==> config.mk <==
export PLATFORM = ihp-sg13g2
export DESIGN_NAME = alu_exec_unit
export DESIGN_NICKNAME = d
export VERILOG_FILES = /design/src/rtl/alu_pkg.sv /design/src/rtl/muldiv_iter.sv /design/src/rtl/alu_exec_unit.sv
export SDC_FILE = /design/constraint.sdc
export NUM_CORES = 1
export LEC_CHECK = 0
export ABC_CLOCK_PERIOD_IN_PS = 3000
export BUFFER_PORTS_ARGS = -buffer_cell sg13g2_buf_2
export CORE_MARGIN = 18
export CORE_UTILIZATION = 45
export CTS_BUF_LIST = sg13g2_buf_8 sg13g2_buf_16
export DETAILED_ROUTE_END_ITERATION = 10
export SLEW_MARGIN = 20
export SYNTH_ARGS = -nofsm -noshare
export SYNTH_HDL_FRONTEND = slang
export SYNTH_HIERARCHICAL = 1
export SYNTH_SLANG_ARGS = --single-unit
==> constraint.sdc <==
create_clock -name clk -period 3 [get_ports clk]
set_input_delay 0.6 -clock clk [delete_from_list [all_inputs] [get_ports clk]]
set_output_delay 0.6 -clock clk [all_outputs]
set_load 0.03 [all_outputs]
==> src/rtl/alu_pkg.sv <==
// Shared opcodes, decode constants, FSM states and instruction decode for alu_exec_unit.
// Macro ALU_MULDIV_EN enables the M-extension encodings and the CALC state.
package alu_pkg;

  typedef enum logic [4:0] {
    OPADD, OPSUB, OPAND, OPOR, OPXOR, OPSLT, OPSLTU, OPSLL, OPSRL, OPSRA, OPLUI,
    OPMUL, OPMULH, OPMULHSU, OPMULHU, OPDIV, OPDIVU, OPREM, OPREMU, OPILL
  } op_e;

  localparam logic [1:0] ALUOP_ADD   = 2'b00;
  localparam logic [1:0] ALUOP_SUB   = 2'b01;
  localparam logic [1:0] ALUOP_RTYPE = 2'b10;
  localparam logic [1:0] ALUOP_LUI   = 2'b11;

  localparam logic [2:0] F3_ADD  = 3'b000;
  localparam logic [2:0] F3_SLL  = 3'b001;
  localparam logic [2:0] F3_SLT  = 3'b010;
  localparam logic [2:0] F3_SLTU = 3'b011;
  localparam logic [2:0] F3_XOR  = 3'b100;
  localparam logic [2:0] F3_SRL  = 3'b101;
  localparam logic [2:0] F3_OR   = 3'b110;
  localparam logic [2:0] F3_AND  = 3'b111;

  localparam logic [6:0] F7_BASE   = 7'b0000000;
  localparam logic [6:0] F7_ALT    = 7'b0100000;
  localparam logic [6:0] F7_MULDIV = 7'b0000001;

  typedef enum logic [1:0] {
    S_IDLE,
`ifdef ALU_MULDIV_EN
    S_CALC,
`endif
    S_DONE
  } state_e;

  function automatic logic isMulDiv(input op_e op);
    return op inside {OPMUL, OPMULH, OPMULHSU, OPMULHU, OPDIV, OPDIVU, OPREM, OPREMU};
  endfunction

  // Anything not matched falls through to OPILL, which completes with result 0.
  function automatic op_e decodeOp(input logic [1:0] aluOp, input logic [2:0] f3,
                                   input logic [6:0] f7);
    op_e op;
    op = OPILL;
    case (aluOp)
      ALUOP_ADD: op = OPADD;
      ALUOP_SUB: op = OPSUB;
      ALUOP_LUI: op = OPLUI;
      default: begin
        if (f7 == F7_BASE) begin
          case (f3)
            F3_ADD:  op = OPADD;
            F3_SLL:  op = OPSLL;
            F3_SLT:  op = OPSLT;
            F3_SLTU: op = OPSLTU;
            F3_XOR:  op = OPXOR;
            F3_SRL:  op = OPSRL;
            F3_OR:   op = OPOR;
            default: op = OPAND;
          endcase
        end else if (f7 == F7_ALT) begin
          if (f3 == F3_ADD) op = OPSUB;
          else if (f3 == F3_SRL) op = OPSRA;
        end
`ifdef ALU_MULDIV_EN
        else if (f7 == F7_MULDIV) begin
          case (f3)
            3'd0:    op = OPMUL;
            3'd1:    op = OPMULH;
            3'd2:    op = OPMULHSU;
            3'd3:    op = OPMULHU;
            3'd4:    op = OPDIV;
            3'd5:    op = OPDIVU;
            3'd6:    op = OPREM;
            default: op = OPREMU;
          endcase
        end
`endif
      end
    endcase
    return op;
  endfunction

endpackage

==> src/rtl/muldiv_iter.sv <==
// Iterative multiply (shift-add) and restoring divide, one bit per cycle for XLEN cycles.
// Instantiated by alu_exec_unit only when ALU_MULDIV_EN is defined.
module muldiv_iter
  import alu_pkg::*;
#(
  parameter int XLEN = 32
) (
  input  logic            clk,
  input  logic            rst_n,
  input  logic            start_i,
  input  op_e             op_i,
  input  logic [XLEN-1:0] a_i,
  input  logic [XLEN-1:0] b_i,
  output logic            done_o,
  output logic [XLEN-1:0] result_o
);
  localparam int CW = $clog2(XLEN);

  logic            busy_q;
  logic [CW-1:0]   cnt_q;
  op_e             op_q;
  logic            neg_q;
  logic [XLEN-1:0] hi_q, lo_q, dvs_q;
  logic [XLEN-1:0] hi_d, lo_d;
  logic            sa, sb, isMul;
  logic [XLEN-1:0] magA, magB;
  logic [XLEN:0]   sum, remSh;
  logic [2*XLEN-1:0] prod;

  // Both algorithms run on magnitudes; the sign is reapplied to the final value.
  always_comb begin
    sa   = (op_i inside {OPMULH, OPMULHSU, OPDIV, OPREM}) && a_i[XLEN-1];
    sb   = (op_i inside {OPMULH, OPDIV, OPREM}) && b_i[XLEN-1];
    magA = sa ? -a_i : a_i;
    magB = sb ? -b_i : b_i;
  end

  always_comb begin
    isMul = op_q inside {OPMUL, OPMULH, OPMULHSU, OPMULHU};
    sum   = {1'b0, hi_q} + (lo_q[0] ? {1'b0, dvs_q} : '0);
    remSh = {hi_q, lo_q[XLEN-1]};
    if (isMul) begin
      hi_d = sum[XLEN:1];
      lo_d = {sum[0], lo_q[XLEN-1:1]};
    end else if (remSh >= {1'b0, dvs_q}) begin
      hi_d = remSh[XLEN-1:0] - dvs_q;
      lo_d = {lo_q[XLEN-2:0], 1'b1};
    end else begin
      hi_d = remSh[XLEN-1:0];
      lo_d = {lo_q[XLEN-2:0], 1'b0};
    end
    prod = neg_q ? -{hi_d, lo_d} : {hi_d, lo_d};
    case (op_q)
      OPMUL:                     result_o = prod[XLEN-1:0];
      OPMULH, OPMULHSU, OPMULHU: result_o = prod[2*XLEN-1:XLEN];
      OPDIV, OPDIVU:             result_o = neg_q ? -lo_d : lo_d;
      default:                   result_o = neg_q ? -hi_d : hi_d;
    endcase
    done_o = busy_q && (cnt_q == CW'(XLEN - 1));
  end

  // A zero divisor needs no special path: every step subtracts, giving all-ones and op_a.
  always_ff @(posedge clk or negedge rst_n) begin
    if (!rst_n) begin
      busy_q <= 1'b0;
      cnt_q  <= '0;
      op_q   <= OPMUL;
      neg_q  <= 1'b0;
      hi_q   <= '0;
      lo_q   <= '0;
      dvs_q  <= '0;
    end else if (start_i) begin
      busy_q <= 1'b1;
      cnt_q  <= '0;
      op_q   <= op_i;
      hi_q   <= '0;
      if (op_i inside {OPMUL, OPMULH, OPMULHSU, OPMULHU}) begin
        lo_q  <= magB;
        dvs_q <= magA;
        neg_q <= sa ^ sb;
      end else begin
        lo_q  <= magA;
        dvs_q <= magB;
        neg_q <= (op_i inside {OPDIV, OPDIVU}) ? ((sa ^ sb) && (b_i != '0)) : sa;
      end
    end else if (busy_q) begin
      hi_q  <= hi_d;
      lo_q  <= lo_d;
      cnt_q <= cnt_q + 1'b1;
      if (done_o) busy_q <= 1'b0;
    end
  end

endmodule

==> src/rtl/alu_exec_unit.sv <==
// ALU execution unit with valid/ready request and result handshakes (IDLE/CALC/DONE).
// Define ALU_MULDIV_EN to add the iterative M-extension path through muldiv_iter.
module alu_exec_unit
  import alu_pkg::*;
#(
  parameter int XLEN = 32
) (
  input  logic            clk,
  input  logic            rst_n,
  input  logic            in_valid,
  output logic            in_ready,
  input  logic [1:0]      alu_op,
  input  logic [2:0]      funct3,
  input  logic [6:0]      funct7,
  input  logic [XLEN-1:0] op_a,
  input  logic [XLEN-1:0] op_b,
  output logic            out_valid,
  input  logic            out_ready,
  output logic [XLEN-1:0] result,
  output logic            illegal
);
  localparam int SHW = $clog2(XLEN);

  state_e          state_q, state_d;
  logic [XLEN-1:0] result_q, result_d;
  logic            illegal_q, illegal_d;
  logic            accept;
  op_e             opDec;
  logic [SHW-1:0]  shamt;
  logic [XLEN-1:0] aluRes;

  assign in_ready  = (state_q == S_IDLE);
  assign out_valid = (state_q == S_DONE);
  assign result    = result_q;
  assign illegal   = illegal_q;
  assign accept    = in_valid && in_ready;
  assign opDec     = decodeOp(alu_op, funct3, funct7);
  assign shamt     = op_b[SHW-1:0];

  always_comb begin
    aluRes = '0;
    case (opDec)
      OPADD:   aluRes = op_a + op_b;
      OPSUB:   aluRes = op_a - op_b;
      OPAND:   aluRes = op_a & op_b;
      OPOR:    aluRes = op_a | op_b;
      OPXOR:   aluRes = op_a ^ op_b;
      OPSLT:   aluRes = {{(XLEN-1){1'b0}}, $signed(op_a) < $signed(op_b)};
      OPSLTU:  aluRes = {{(XLEN-1){1'b0}}, op_a < op_b};
      OPSLL:   aluRes = op_a << shamt;
      OPSRL:   aluRes = op_a >> shamt;
      OPSRA:   aluRes = XLEN'($signed(op_a) >>> shamt);
      OPLUI:   aluRes = op_b;
      default: aluRes = '0;
    endcase
  end

`ifdef ALU_MULDIV_EN
  logic            mdDone;
  logic [XLEN-1:0] mdResult;

  muldiv_iter #(.XLEN(XLEN)) u_muldiv (
    .clk      (clk),
    .rst_n    (rst_n),
    .start_i  (accept && isMulDiv(opDec)),
    .op_i     (opDec),
    .a_i      (op_a),
    .b_i      (op_b),
    .done_o   (mdDone),
    .result_o (mdResult)
  );
`endif

  // Single-cycle results are latched at acceptance; M ops latch when the iterator finishes.
  always_comb begin
    state_d   = state_q;
    result_d  = result_q;
    illegal_d = illegal_q;
    case (state_q)
      S_IDLE: begin
        if (in_valid) begin
          result_d  = aluRes;
          illegal_d = (opDec == OPILL);
          state_d   = S_DONE;
`ifdef ALU_MULDIV_EN
          if (isMulDiv(opDec)) state_d = S_CALC;
`endif
        end
      end
`ifdef ALU_MULDIV_EN
      S_CALC: begin
        if (mdDone) begin
          result_d = mdResult;
          state_d  = S_DONE;
        end
      end
`endif
      S_DONE: begin
        if (out_ready) state_d = S_IDLE;
      end
      default: state_d = S_IDLE;
    endcase
  end

  always_ff @(posedge clk or negedge rst_n) begin
    if (!rst_n) begin
      state_q   <= S_IDLE;
      result_q  <= '0;
      illegal_q <= 1'b0;
    end else begin
      state_q   <= state_d;
      result_q  <= result_d;
      illegal_q <= illegal_d;
    end
  end

endmodule

# Yosys cells after proc, flatten, opt, wreduce, memory -nomap -nowiden
# Cells that the tools add are included.
dict set report totals {
  register_bits 35
  out_inout_bits 35
  elab_cells 53
}
dict set report classes {
  add_sub_neg 2
  magnitude_cmp 2
  eq_ne 23
  n_shift 3
  muxes 10
  n_bitwise 3
  n_reduce_logical 7
}
# op n
set op_table {}
lappend op_table {{$pmux 32 s11} 1}
lappend op_table {{$lt 32x32->1} 2}
lappend op_table {{$add 32x32->32} 1}
lappend op_table {{$and 32x32->32} 1}
lappend op_table {{$or 32x32->32} 1}
lappend op_table {{$shl 32x5->32} 1}
lappend op_table {{$shr 32x5->32} 1}
lappend op_table {{$sshr 32x5->32} 1}
lappend op_table {{$sub 32x32->32} 1}
lappend op_table {{$xor 32x32->32} 1}
lappend op_table {{$pmux 4 s7} 1}
lappend op_table {{$eq 5x3->1 const B} 4}
lappend op_table {{$mux 5} 4}
lappend op_table {{$eq 5x4->1 const B} 3}
lappend op_table {{$pmux 5 s3} 1}
lappend op_table {{$eq 5x2->1 const B} 2}
lappend op_table {{$eq 3x3->1 const B} 3}
lappend op_table {{$eq 7x6->1 const B} 1}
lappend op_table {{$logic_not 7->1} 1}
lappend op_table {{$eq 3x2->1 const B} 2}
lappend op_table {{$eq 5x1->1 const B} 1}
lappend op_table {{$eq 5x5->1 const B} 1}
lappend op_table {{$logic_not 5->1} 1}
lappend op_table {{$eq 2x1->1 const B} 2}
lappend op_table {{9 further kinds} 12}

# Logic depth before layout (Yosys ltp)
dict set report logic_depth {
  ltp_word 8
  depth_mapped 21
  ltp_nobuf 13
}

# Worst setup path before layout
# OpenSTA, ideal clock, no wires.
dict set report synth_path {
  path_kind {in2reg}
  start {in op_a[2]}
  end {reg result_q[28], in the netlist result[28]}
  setup_time_ns 0.127
  arrival_time_ns 2.522
  slack_ns 0.351
  path_stages 18
  cell_sequence {buf_8 -> a21oi_1 -> o21ai_1 -> buf_1 -> nor4_1 -> nor4_2 -> a221oi_1 -> buf_4 -> a21oi_1 -> o21ai_1 -> nand4_1 -> a221oi_1 -> buf_4 -> or2_2 -> buf_8 -> and4_1 -> nor3_1 -> a22oi_1}
}
dict set report synth_between {
  elab_chain_cells 2
  word_cells_on_any_way 6
  classes_between {add/sub (2); shift (3); mux (1)}
}
# element line
set synth_lines {}
lappend synth_lines {{from (decl)} alu_exec_unit.sv:15} ;# input logic [XLEN-1:0] op_a,
lappend synth_lines {{$sub 32x32->32 (tied with other cells)} alu_exec_unit.sv:44} ;# OPSUB: aluRes = op_a - op_b;
lappend synth_lines {{$pmux 32 s11 (*)} alu_exec_unit.sv:42} ;# case (opDec)
lappend synth_lines {{to (signal assigned)} alu_exec_unit.sv:112} ;# result_q <= result_d;
lappend synth_lines {{to (decl)} alu_exec_unit.sv:25} ;# logic [XLEN-1:0] result_q, result_d;
# Every way passes the cells marked *; elsewhere a longest branch is shown, timed or not.
# A chain may end at the register's enable or synchronous reset.

# Final worst setup path
dict set report layout_path {
  start {in op_b[0]}
  end {reg result_q[29], in the netlist result[29]}
}
dict set report layout_between {
  elab_chain_cells 2
  word_cells_on_any_way 6
  classes_between {add/sub (2); shift (3); mux (1)}
}
# element line
set layout_lines {}
lappend layout_lines {{from (decl)} alu_exec_unit.sv:16} ;# input logic [XLEN-1:0] op_b,
lappend layout_lines {{$sub 32x32->32 (tied with other cells)} alu_exec_unit.sv:44}
lappend layout_lines {{$pmux 32 s11 (*)} alu_exec_unit.sv:42}
# Marks and branches as above.

==> reports/qor.csv <==
stage,metric,value,unit
critical_path,capturing element type of the critical path,register,
place,placer's final routability congestion estimate,0.650,
floorplan,Die Ht,232,um
floorplan,die area,54000,um^2
floorplan,area of the placeable core,37800,um^2
route,DR iter-0 viols,1011,
layout,share of layout cells above drive strength 1,9.32,%
cts,Sinks on Clock Net,34,
timing,pins over their fanout limit,0,
layout,cell area after layout,18300,um^2
layout,Layout Area Growth over Synthesis,5.75,%
route,total number of vias,12461,
job,max-cap violation count,0,
critical_path,series of cell instances along the critical path,buf_2 -> nor2b_2 -> o21ai_1 -> a221oi_1 -> nand3b_1 -> a22oi_1 -> a221oi_1 -> a221oi_1 -> or4_1 -> nand4_1 -> buf_1 -> nor2_1 -> nor4_2 -> nand3b_1,
logic_synthesis,"Top FF cell, synth",dfrbpq_1,
layout,Antenna diodes,0,
worst_hold_path,worst hold path depth,2,
global_routing,via count of the first global-routing pass,11780,
logic_synthesis,post-synthesis mux area share,11.5,%
power_and_ir_drop,worst vdd ir,3.42,mV
route,number of DRC violations after detailed routing,0,
timing,Fin Hold WS,0.281,ns
layout,# nets final,1846,
floorplan,initial core utilization,45.9,%
logic_synthesis,mean instance size in the synthesized netlist,10.6,um^2
global_routing,largest net degree at the start of global routing,9,
logic_synthesis,fraction of the mapped netlist area in simple logic gates,32.9,%
layout,most frequent standard cell in the layout excluding fill and tap cells,nor2_1,
status,result of the run,"complete, no violations",
logic_synthesis,Synth cell types,40,
critical_path,maximum fanout along the worst path,5,
floorplan,IO Pins,115,
layout,count of filler cells inserted in the layout,2488,
timing,transition time of the tightest slew-check pin,0.594,ns
logic_synthesis,cells taking the most area after synthesis,"mux2_1 (11%), dfrbpq_1 (9.6%), o21ai_1 (9.5%), nor2_1 (9.4%), a21oi_1 (9.0%)",
timing,Fin Clk Skew,0.00928,ns
power_and_ir_drop,reported leakage power,1260,nW
layout,Multi-input gate area,13300,um^2
timing,summed negative setup slack over all endpoints,0,ns
logic_synthesis,summed instance area of the synthesized netlist,17300,um^2
logic_synthesis,flip-flop and latch count after synthesis,34,
logic_synthesis,post-synthesis net count,1721,
critical_path,maximum cell stage delay along the critical path,0.29,ns
cts,clock tree from TritonCTS,built,
logic_synthesis,combinational family with the most area after synthesis,simple AND/OR/NAND/NOR gates,
timing,Slew headroom,76.3,%
place,DPL Wire Length,47300,um
power_and_ir_drop,overall power,2.51,mW
critical_path,startpoint kind of the worst setup timing path,primary input,
route,first-pass iteration count of the detailed router,5,
timing,count of final max-slew check failures,0,
timing,Fmax,354,MHz
logic_synthesis,sequential element share of the synthesized area,9.60,%
timing,count of final setup violators,0,
power_and_ir_drop,power density over the cells,137,nW/um^2
route,post-DR vias/cell,7.04,
floorplan,number of placement rows,51,
critical_path,standard cell with the maximum stage delay on the critical path,a221oi_1,
place,cell area after placement,18100,um^2
logic_synthesis,Synth area leader,mux2_1,
logic_synthesis,fraction of post-synthesis cell area in the top cell type by area,10.9,%
global_routing,global route total overflow,0,
cts,Clk Tree Root Cell,buf_8,
logic_synthesis,compound-gate portion of the synthesized area,27.6,%
route,total routed wirelength,56100,um
cts,clock-pin slew of the registers on the worst-case setup and hold paths,0.03,ns
route,"antenna viol nets, final",0,
critical_path,worst r2r path cells,8,
timing,total count of hold-check failures in the final report,0,
floorplan,number of tapcells,0,
cts,H-tree levels,3,
layout,area taken by flip-flops and latches,1670,um^2
critical_path,"Data arrival, critical path",2.88,ns
timing,post-layout min period,2.83,ns
cts,clock tree buffer depth,2,
global_routing,wire length of the first global-routing pass,83100,um
layout,highest-count cells in the layout ignoring fill and taps,"nor2_1 (225), buf_1 (192), o21ai_1 (182), a21oi_1 (173), nand2_1 (162)",
cts,TritonCTS Buffers,9,
floorplan,horizontal die dimension,232,um
worst_hold_path,type of the tightest min-delay check,reg2reg,
timing,"Period Utilization, post-route",94.3,%
place,placed insts,1754,
cts,clock latency of the later-clocked register in the worst-skew pair,0.18,ns
logic_synthesis,synthesized-area fraction occupied by xor and xnor cells,4.60,%
logic_synthesis,synthesis warning total,3,
critical_path,required arrival time at the worst endpoint,3.06,ns
place,number of buffers added on ports,114,
global_routing,initial antenna violation count,0,
logic_synthesis,number of instances in the synthesized netlist,1641,
route,wire per inst,31.7,um
cts,post-cts sizing count,0,
global_routing,All-Layer GR Usage,13.3,%
critical_path,class of the most critical setup path,in2reg,
layout,Finished Layout Cells,1770,
critical_path,most prevalent standard cell on the critical path,a221oi_1,
-- flip-flops by register name, indices dropped and copies added (netlist names) --
signal / cells
illegal: 1
result: 32
state_q: 1
-- layer usage --
metal	vias to the layer above	wire length, um	track usage (%)
Metal1	5912	-	-
Metal2	5823	24300	30.4
Metal4	20	4870	1.10
Metal3	706	26700	22.6
Metal5	-	226	0
-- path summary, 6_finish.rpt --
check,start,to,slack (ns)
worst max-delay path,op_b[0],result[29]$_DFFE_PN0P_,0.17
worst min-delay path,result[5]$_DFFE_PN0P_,result[5]$_DFFE_PN0P_,0.28
worst max register to register,state_q[0]$_DFFE_PN0P_,result[31]$_DFFE_PN0P_,1.44
worst min register to register,result[5]$_DFFE_PN0P_,result[5]$_DFFE_PN0P_,0.28
max in group asynchronous,rst_n,result[26]$_DFFE_PN0P_,1.94
min in group asynchronous,rst_n,result[4]$_DFFE_PN0P_,0.72
-- report_power, final --
| group | total [mW] | switching [mW] | internal, mW |
|---|---|---|---|
| registers | 0.783 | 0.0366 | 0.747 |
| logic | 1.32 | 0.834 | 0.490 |
| clock network | 0.399 | 0.171 | 0.227 |
-- synthesized netlist by cell type (2+ instances only) --
cell and number:
mux2_1 104, buf_1 164, nand2_2 3, or4_1 5, inv_2 2, a21o_1 28
buf_16 2, or2_1 14, nor4_2 4, mux4_1 3, a221oi_1 49, o21ai_1 182
xnor2_1 31, nor2b_1 29, buf_4 11, or3_1 12, nand3_1 49, a22oi_1 44
a21oi_2 2, a21oi_1 173, and2_1 29, dfrbpq_1 34, xor2_1 24, nand2b_1 33
buf_8 10, buf_2 31, and4_1 3, nand3b_1 8, nor4_1 17, nand4_1 21
nor2_1 225, inv_1 71, nor3_1 47, nand2_1 162, and3_1 10
-- what timing repair did --
action                                  CTS  global route
hold buffers                              0             0
setup buffers                             0             1
endpoints found under the setup margin    0             3
-- per-stage QoR --
stage,setup WS [ns],util [%]
2_1_floorplan,0.351,-
3_3_place_gp,0.0853,47.9
3_5_place_dp,-0.0115,47.9
4_1_cts,0.203,48.6
5_1_grt,-0.0101,48.6
6_report,0.172,48.6
-- kinds of logic (layout without fill, tap and decap cells) --
group	after synthesis	after routing
AOI/OAI and AO/OA	478	478
xor gates and xnor gates	55	55
buffers and inverters	292	421
DFF	34	34
muxes	107	107
and+or+nand+nor	675	675
-- critical path: cells and delay by family --
| family | cells | cell delay (ns) |
|---|---|---|
| compound gates | 5 | 0.99 |
| buf+inv | 2 | 0.23 |
| simple gates | 7 | 1.07 |
-- area by class of cell --
type | instances | area share, %
clock inverter | 6 | 0.178
timing repair buffer | 332 | 14.8
clock buffer | 9 | 1.16
multi-input combinational | 1315 | 72.6
sequential | 34 | 9.08
inverter | 74 | 2.25
Power figures use the tool's default switching activity.
